===== config.mk =====
export PLATFORM = ihp-sg13g2
export DESIGN_NAME = sync_fifo_param
export DESIGN_NICKNAME = d
export VERILOG_FILES = /design/src/rtl/sync_fifo_param.sv
export SDC_FILE = /design/constraint.sdc
export NUM_CORES = 1
export LEC_CHECK = 0
export ABC_AREA = 0
export ABC_CLOCK_PERIOD_IN_PS = 3050
export BUFFER_PORTS_ARGS = -buffer_cell sg13g2_buf_4
export CORE_MARGIN = 20
export CORE_UTILIZATION = 25
export CTS_CLUSTER_SIZE = 5
export DETAILED_ROUTE_END_ITERATION = 10
export SYNTH_ARGS = -nofsm -noshare
export SYNTH_HDL_FRONTEND = slang
export SYNTH_SLANG_ARGS = --single-unit

===== constraint.sdc =====
create_clock -name clk -period 3.05 [get_ports clk]
set_input_delay 0.4575 -clock clk [delete_from_list [all_inputs] [get_ports clk]]
set_output_delay 0.4575 -clock clk [all_outputs]
set_load 0.02 [all_outputs]

===== src/rtl/sync_fifo_param.sv =====
// sync_fifo_param: parametrised single-clock FIFO with occupancy count, programmable flags, sticky errors and flush.
// Define SYNC_FIFO_FWFT_EN for first-word-fall-through; otherwise read data is registered with 1-cycle latency.
module sync_fifo_param #(
    parameter int WIDTH    = 8,
    parameter int DEPTH    = 16,
    parameter int AF_LEVEL = 14,
    parameter int AE_LEVEL = 2
) (
    input  logic                     clk,
    input  logic                     rst,
    input  logic                     clr,
    input  logic                     write_en,
    input  logic [WIDTH-1:0]         data_in,
    input  logic                     read_en,
    output logic [WIDTH-1:0]         data_out,
    output logic                     rd_valid,
    output logic                     full,
    output logic                     empty,
    output logic                     almost_full,
    output logic                     almost_empty,
    output logic [$clog2(DEPTH):0]   count,
    output logic                     overflow,
    output logic                     underflow
);
    localparam int ADDR_W = $clog2(DEPTH);
    localparam int CW     = ADDR_W + 1;

    logic [WIDTH-1:0]  mem_q [DEPTH];
    logic [ADDR_W-1:0] wr_ptr_q, wr_ptr_d, rd_ptr_q, rd_ptr_d;
    logic [CW-1:0]     count_q, count_d;
    logic              full_q, full_d, empty_q, empty_d;
    logic              af_q, af_d, ae_q, ae_d;
    logic              ovf_q, ovf_d, udf_q, udf_d;
    logic              rd_ok, wr_ok;

    always_comb begin
        rd_ok    = read_en & ~empty_q;
        wr_ok    = write_en & (~full_q | rd_ok);
        wr_ptr_d = clr ? '0 : wr_ptr_q + ADDR_W'(wr_ok);
        rd_ptr_d = clr ? '0 : rd_ptr_q + ADDR_W'(rd_ok);
        count_d  = clr ? '0 : count_q + CW'(wr_ok) - CW'(rd_ok);
        ovf_d    = ~clr & (ovf_q | (write_en & full_q & ~rd_ok));
        udf_d    = ~clr & (udf_q | (read_en & empty_q));
        full_d   = count_d == CW'(DEPTH);
        empty_d  = count_d == '0;
        af_d     = count_d >= CW'(AF_LEVEL);
        ae_d     = count_d <= CW'(AE_LEVEL);
    end

    always_ff @(posedge clk or negedge rst) begin
        if (!rst) begin
            wr_ptr_q <= '0;
            rd_ptr_q <= '0;
            count_q  <= '0;
            full_q   <= 1'b0;
            empty_q  <= 1'b1;
            af_q     <= 1'b0;
            ae_q     <= 1'b1;
            ovf_q    <= 1'b0;
            udf_q    <= 1'b0;
        end else begin
            wr_ptr_q <= wr_ptr_d;
            rd_ptr_q <= rd_ptr_d;
            count_q  <= count_d;
            full_q   <= full_d;
            empty_q  <= empty_d;
            af_q     <= af_d;
            ae_q     <= ae_d;
            ovf_q    <= ovf_d;
            udf_q    <= udf_d;
        end
    end

    // Storage is deliberately left unreset; a flush makes the write harmless anyway.
    always_ff @(posedge clk) begin
        if (wr_ok && !clr)
            mem_q[wr_ptr_q] <= data_in;
    end

`ifdef SYNC_FIFO_FWFT_EN
    // Gating with empty keeps data_out at zero instead of stale/unknown storage.
    assign data_out = empty_q ? '0 : mem_q[rd_ptr_q];
    assign rd_valid = ~empty_q;
`else
    logic [WIDTH-1:0] dout_q, dout_d;
    logic             rv_q, rv_d;

    always_comb begin
        dout_d = clr ? '0 : (rd_ok ? mem_q[rd_ptr_q] : dout_q);
        rv_d   = ~clr & rd_ok;
    end

    always_ff @(posedge clk or negedge rst) begin
        if (!rst) begin
            dout_q <= '0;
            rv_q   <= 1'b0;
        end else begin
            dout_q <= dout_d;
            rv_q   <= rv_d;
        end
    end

    assign data_out = dout_q;
    assign rd_valid = rv_q;
`endif

    assign count        = count_q;
    assign full         = full_q;
    assign empty        = empty_q;
    assign almost_full  = af_q;
    assign almost_empty = ae_q;
    assign overflow     = ovf_q;
    assign underflow    = udf_q;
endmodule


==> impl_metrics.tcl, run 1 <==
set metrics [dict create \
    status "finished, violations left" \
    violations "fanout limit" \
    antenna_cells 0 \
    swShare_pct 17.6 \
    hold_buffers 0 \
    cp-end-kind "flop" \
    grt_overflow 0 \
    slowest_stage "nor2_1" \
    crit_path_max_incr_delay_ps 340 \
    p_switching_w 0.00107 \
    relSlewSlack_pct 74.0 \
    areaGrowthSynthToFinish_pct 19.6 \
    clk_latency_ps 370 \
    ys_ff_latch 156 \
    post_cts_resized 0 \
    dp_hpwl_um 17200 \
    cap_violations 0 \
    r2r_end "mem_q[8][4]" \
    finalWorstSetupSlack_ps 1360 \
    io_pins 33 \
    drv_fanout 1 \
    cp_max_fo 6 \
    holdWs_ps 279 \
    hold_depth 2 \
    syn_area_mm2 0.0136 \
    cts_buffer_depth 3 \
    syn_inst 559 \
    die_w_um 273 \
    tap-cell-count 0 \
    fp.dieH_um 273 \
    cp_num_buf_inv 1 \
    max_freq_mhz 593 \
    hold_start "data_in[3]" \
    core.rowCount 61 \
    yosys.cell_types.count 37 \
    grt_pass1_wl_um 37500 \
    rsz0062_at_grt "no" \
    final_common_cell "dfrbpq_1" \
    drt-pass1-iter-count 4 \
    grt_max_degree 17 \
    drt-vias-per-instance 6.07 \
    wl_um 25100 \
    clock_skew_ps 5.68 \
    core_mm2 0.0537 \
    finalPower_w 0.00606 \
    postCtsSetupBuffers 0 \
    vias 4632 \
    numPortBuffers 32 \
    hold_class "in2reg" \
    p_leak_nw 2440 \
    final_util_pct 30.3 \
    internal_power_w 0.00499 \
    period_share_pct 55.3 \
    pwr-share-seq_pct 52.5 \
    critical_path_required_ps 3300 \
    finalSetupTns_ps 0 \
    setup_viol 0 \
    place_ws_ps 1060 \
    start_util_pct 25.4 \
    critical_path_class "reg2reg" \
    die_area_mm2 0.0747 \
    cts_made_buffers 49 \
    rr_startpoint "empty" \
    pwr_density_cell_mw_per_mm2 372 \
    antenna_left 0 \
    combPwrFrac_pct 10.2 \
    cts_tree "built" \
    vdd_drop_max_mv 4.13 \
    antenna_found_initial 0 \
    holdPathEnd "mem_q[0][3]" \
    num-nets-final 774 \
    grtUsageTotal_pct 4.55 \
    syn_avg_cell_area_um2 24.4 \
    drv_slew 0 \
    cp_data_arrival_time_ps 1940 \
    clk_pin_slew_worst_paths_ps 20 \
    h-tree-depth 5 \
    ys_warn_count 1 \
    drtIter0Drc 230 \
    drc 0 \
    root_buffer "buf_8" \
    grt_pass1_vias 4997 \
    wl_per_cell_um 32.9 \
    routabilityCongestion 0.465 \
    reg2reg_depth 6 \
    min_period_ps 1690 \
    layout_common_cells "dfrbpq_1, mux2_1, tiehi" \
    reg2reg_slack_ps 1360 \
    path_cells "nand2_2, a21oi_2, nand3b_1, nor2_1, buf_1, mux2_1" \
    seq_area_frac_synth_pct 56.1 \
    finalHoldViolCount 0 \
    worst_pin_slew_ps 653 \
    crit_family "simple AND/OR/NAND/NOR gates" \
    start_kind "flop" \
    synth_flop_cell "dfrbpq_1" \
    clock_sinks 156 \
    crit_start "empty" \
    pwr-share-clk_pct 37.3 \
    drive_above_1_share_pct 11.5 \
]
-- power groups by stage --
stage	Clock (W)	Combinational [W]	Sequential (W)
after floorplan	0	0.000457	0.00319
after global placement	0	0.000607	0.00321
after detailed placement	0	0.000614	0.00321
after CTS	0.00227	0.000620	0.00318
after global routing	0.00237	0.000672	0.00320
final	0.00226	0.000615	0.00318
-- cells in the mapped netlist (all sizes together) (9+ instances only) --
| cell | count | area [um^2] |
|---|---|---|
| dfrbpq | 156 | 7640 |
| inv | 11 | 63.5 |
| buf | 57 | 599 |
| nand2 | 20 | 149 |
| mux4 | 29 | 1100 |
| nor3 | 9 | 88.9 |
| nor2 | 29 | 214 |
| nand3 | 14 | 127 |
| mux2 | 144 | 2610 |
| a21oi | 9 | 87.1 |
| o21ai | 9 | 81.6 |
| or2 | 10 | 90.7 |
-- metal layers --
layer   vias up  GRT usage (%)  routed length, um
Metal3       77           7.86              11900
Metal5        -              0                  0
Metal4        0              0                373
Metal2     2127           10.6              12900
Metal1     2428              -                  -
-- logic make-up (layout without fill, tap and decap cells) --
group	after synthesis	after routing	synth area share, %
flip-flops	156	156	56.1
XOR/XNOR	12	12	1.28
multiplexers	173	173	27.3
other	1	128	0.0533
buffers and inverters	68	145	4.86
AND/OR/NAND/NOR	119	119	7.97
AO/OA/AOI/OAI	30	30	2.40
-- flip-flops by register name, summed over array words and instances, names as in the netlist --
signal        count
almost_empty      1
almost_full       1
count             5
data_out          8
empty             1
full              1
mem_q           128
overflow          1
rd_ptr_q          4
rd_valid          1
underflow         1
wr_ptr_q          4
-- cell type report --
type | instances | area (um^2)
Tie cell | 128 | 929
Inverter | 11 | 63.5
Clock buffer | 49 | 1500
Sequential cell | 156 | 7640
Fill cell | 3445 | 37400
Timing Repair Buffer | 81 | 820
Multi-Input combinational cell | 334 | 5300
Clock inverter | 4 | 21.8
-- worst max-delay path by stage --
stage / cells after the start / to
2_1_floorplan: 7 / mem_q[15][0]
3_3_place_gp: 6 / mem_q[11][5]
3_5_place_dp: 6 / mem_q[15][1]
4_1_cts: 6 / data_out[6]
5_1_grt: 5 / mem_q[15][0]
6_report: 6 / mem_q[8][4]
-- metrics by stage --
stage          cell area [um^2]  cells
2_1_floorplan             14500    686
3_3_place_gp              14800    710
3_5_place_dp              14800    710
4_1_cts                   16300    763
5_1_grt                   16300    763
6_report                  16300    763
Note: power is estimated with default switching activity, not from simulation.
==> inputs of run 2 (changes only) <==
ABC_CLOCK_PERIOD_IN_PS = 1650   (was 3050)
clock period = 1.65 ns   (was 3.05 ns; I/O delays follow)
==> impl_metrics.tcl, run 2 (synthesized netlist as in run 1, its figures left out) <==
set metrics [dict create \
    status "finished, violations left" \
    violations "fanout limit" \
    root_buffer "buf_8" \
    clock_skew_ps 5.48 \
    numPortBuffers 32 \
    clk_pin_slew_worst_paths_ps 30 \
    post_cts_resized 0 \
    drv_slew 0 \
    layout_common_cells "dfrbpq_1, mux2_1, tiehi" \
    dp_hpwl_um 18400 \
    areaGrowthSynthToFinish_pct 21.5 \
    worst_pin_slew_ps 525 \
    postCtsSetupBuffers 0 \
    drive_above_1_share_pct 12.7 \
    dpl.cell_count 736 \
    dpl-instance-area_mm2 0.0150 \
    drv_fanout 1 \
    final_common_cell "dfrbpq_1" \
    vdd_drop_max_mv 19.1 \
    cp-end-kind "flop" \
    finish.instance_area_mm2 0.0165 \
    fp.dieH_um 273 \
    rsz0062_at_grt "no" \
    finalHoldViolCount 0 \
    slowest_stage "and4_1" \
    crit_path_max_incr_delay_ps 240 \
    cp_data_arrival_time_ps 1630 \
    die_w_um 273 \
    antenna_left 0 \
    vias 4670 \
    cp_max_fo 6 \
    finalSetupTns_ps 0 \
    drt-pass1-iter-count 4 \
    crit_family "simple AND/OR/NAND/NOR gates" \
    drc 0 \
    antenna_cells 0 \
    routabilityCongestion 0.460 \
    grt_pass1_vias 5022 \
    cts_made_buffers 49 \
    cts_buffer_depth 3 \
    grt_pass1_wl_um 37400 \
    clk_latency_ps 370 \
    holdWs_ps 57.6 \
    tap-cell-count 0 \
    num-nets-final 800 \
    die_area_mm2 0.0747 \
    pwr_density_cell_mw_per_mm2 678 \
    start_util_pct 25.4 \
    hold_buffers 0 \
    num-fill-cells 3410 \
    drt-vias-per-instance 5.92 \
    period_share_pct 83.9 \
    final_util_pct 30.8 \
    grtUsageTotal_pct 4.50 \
    regMostFlops "mem_q" \
    setup_viol 0 \
    crit_cells 6 \
    path_cells "nand2_2, a21oi_2, and4_1, nand3b_1, buf_1, mux2_1" \
    core.rowCount 61 \
    antenna_found_initial 0 \
    start_kind "flop" \
    grt_max_degree 17 \
    cap_violations 0 \
    max_freq_mhz 723 \
    relSlewSlack_pct 79.1 \
    hold_depth 2 \
    hold_class "in2reg" \
    fin_cells 789 \
    reg2reg_depth 6 \
    critical_path_class "reg2reg" \
    io_pins 33 \
    cp_num_buf_inv 1 \
    critical_path_required_ps 1900 \
    p_leak_nw 2430 \
    wl_um 24900 \
    h-tree-depth 5 \
    clock_sinks 156 \
    min_period_ps 1380 \
    drtIter0Drc 174 \
    wl_per_cell_um 31.6 \
    largest_register_ffs 128 \
    cts_tree "built" \
    grt_overflow 0 \
    core_mm2 0.0537 \
]
## run 2: routing by layer
layer   routed length, um  vias to the layer above  part of all wire, %  global-route usage, %
Metal1                  -                     2496                    -                      -
Metal2              12600                     2125                   50                   10.3
Metal5                  3                        -                0.012                      0
Metal3              12000                       47                   48                   7.92
Metal4                305                        2                  1.2                      0
## run 2: final cells by class
| type | instances | area [um^2] | share of cell area, % |
|---|---|---|---|
| clock inverters | 4 | 21.8 | 0.132 |
| clock buffers | 49 | 1500 | 9.09 |
| inverters | 11 | 63.5 | 0.384 |
| tie cells | 128 | 929 | 5.62 |
| repair buffers | 107 | 1070 | 6.49 |
| multi-input cells | 334 | 5300 | 32.1 |
| flip-flops and latches | 156 | 7640 | 46.2 |
## run 2: worst paths after layout
check / endpoint / slack [ps] / startpoint
setup / recovery: mem_q[7][5] / 270 / empty
hold / removal: rd_ptr_q[0] / 60 / clr
setup reg to reg: mem_q[7][5] / 270 / empty
hold reg to reg: underflow / 280 / underflow
max in group asynchronous: data_out[0] / 1210 / rst
min in group asynchronous: almost_full / 80 / rst
## run 2: report_power, final
part	switching, W	internal (W)
clock	0.00129	0.00288
sequential	0.000180	0.00571
combinational	0.000516	0.000637
## run 2: stage by stage
stage                     power, W  worst slack (ps)
after floorplan            0.00673               524
after global placement     0.00708               183
after detailed placement   0.00709               185
after CTS                   0.0113               237
after global routing        0.0116               144
final                       0.0112               266
==> inputs of run 3 (changes only) <==
ABC_CLOCK_PERIOD_IN_PS = 1400   (was 1650)
clock period = 1.4 ns   (was 1.65 ns; I/O delays follow)
==> impl_metrics.tcl, run 3 (synthesized netlist as in run 1, its figures left out) <==
set metrics [dict create \
    violations "fanout limit" \
    p_leak_nw 2420 \
    drc 0 \
    reg2reg_slack_ps 140 \
    antenna_left 0 \
    pwr_density_cell_mw_per_mm2 788 \
    grt_pass1_wl_um 37300 \
    cts_buffer_depth 3 \
    clk_latency_ps 370 \
    cap_violations 0 \
    cp-end-kind "flop" \
    fp.dieH_um 273 \
    areaGrowthSynthToFinish_pct 23.2 \
    cp_num_buf_inv 2 \
    core.rowCount 61 \
    wl_metal3_um 11600 \
    relSlewSlack_pct 79.1 \
    period_share_pct 89.8 \
    drv_fanout 1 \
    slowest_stage "dfrbpq_2" \
    clk_pin_slew_worst_paths_ps 30 \
    antenna_cells 0 \
    layout_common_cells "dfrbpq_1, mux2_1, tiehi" \
    io_pins 33 \
    grtUsageTotal_pct 4.50 \
    critical_path_class "reg2reg" \
    final_util_pct 31.3 \
    path_cells "nand2_2, a21oi_2, buf_1, nand3_1, or2_1, buf_4, mux2_1" \
    crit_cells 7 \
    num-nets-final 809 \
    vias 4707 \
    die_area_mm2 0.0747 \
    die_w_um 273 \
    metal4_length_um 452 \
    min_period_ps 1260 \
    start_kind "flop" \
    drt-vias-per-instance 5.90 \
    wl_per_cell_um 31.2 \
    holdWs_ps 44.1 \
    max_freq_mhz 795 \
    numPortBuffers 32 \
    fin_cells 798 \
    rsz0062_at_grt "no" \
    cp_data_arrival_time_ps 1500 \
    clock_skew_ps 5.73 \
    wl_um 24900 \
    cts_tree "built" \
    final_common_cell "dfrbpq_1" \
    multiInputGateArea_mm2 0.00530 \
    status "finished, violations left" \
    drt-metal2-wl_um 12800 \
    num-fill-cells 3409 \
    routabilityCongestion 0.460 \
    crit_path_max_incr_delay_ps 210 \
    finalPower_w 0.0132 \
    antenna_found_initial 0 \
    reg2reg_depth 7 \
    tap-cell-count 0 \
    h-tree-depth 5 \
    drive_above_1_share_pct 15.0 \
    finalHoldViolCount 0 \
    worst_pin_slew_ps 524 \
    start_util_pct 25.4 \
    drt-pass1-iter-count 5 \
    clock_sinks 156 \
    root_buffer "buf_8" \
    cp_max_fo 6 \
    critical_path_required_ps 1640 \
    grt_max_degree 17 \
    finalSetupTns_ps 0 \
    setup_viol 0 \
    crit_family "simple AND/OR/NAND/NOR gates" \
    cts_made_buffers 49 \
    grt_overflow 0 \
    grt_pass1_vias 5035 \
    core_mm2 0.0537 \
    dpl.cell_count 743 \
    vdd_drop_max_mv 9.58 \
    regMostFlops "mem_q" \
    hold_depth 3 \
    hold_class "in2reg" \
    drtIter0Drc 177 \
    largest_register_ffs 128 \
    dp_hpwl_um 18000 \
    ff_latch_area_mm2 0.00764 \
    drv_slew 0 \
]
## run 3: cell types whose count changed in the layout (fill, tap and decap cells not counted), sizes merged
| cell | before | now |
|---|---|---|
| buf | 156 | 165 |
## run 3: worst paths after layout
kind                            from            to
min reg2reg                underflow     underflow
min                          read_en     underflow
max in group asynchronous        rst      count[2]
min in group asynchronous        rst     underflow
max                            empty  mem_q[14][6]
max reg2reg                    empty  mem_q[14][6]
## run 3: worst register-to-register path, stage by stage (launching register included)
cell and delay (ps):
dfrbpq_2 210, nand2_2 90, a21oi_2 120, buf_1 120
nand3_1 160, or2_1 180, buf_4 130, mux2_1 150
## run 3: layer usage
metal	up-vias	global-route usage (%)	part of all wire, %
Metal5	-	0	0.068
Metal3	68	7.76	47
Metal2	2136	10.5	52
Metal1	2501	-	-
Metal4	2	0	1.8
## run 3: report_power, final
group | total, W | switching [W] | internal [W]
combinational | 0.00137 | 0.000597 | 0.000775
clock | 0.00490 | 0.00151 | 0.00339
sequential | 0.00695 | 0.000219 | 0.00673
## run 3: stage by stage
stage / instance area (um^2) / setup WS [ps]
finish: 16800 / 143
CTS: 16800 / 34.9
global route: 16800 / 37.1
detailed placement: 15200 / 6.32
floorplan: 14500 / 274
global placement: 15200 / -2.25
## run 3: layout make-up
type / count / share of cell area [%]
Sequential cell: 156 / 45.6
Multi-Input combinational cell: 334 / 31.6
Clock buffer: 49 / 8.96
Timing Repair Buffer: 116 / 7.83
Tie cell: 128 / 5.54
Inverter: 11 / 0.378
Clock inverter: 4 / 0.130
## run 3: repair_timing
| item | 4_1_cts | 5_1_grt |
|---|---|---|
| endpoints found under the setup margin | 0 | 9 |
| setup buffers | 0 | 2 |
| resized for setup | 0 | 2 |
| hold buffers | 0 | 0 |
| hold endpoints to repair | 0 | 0 |
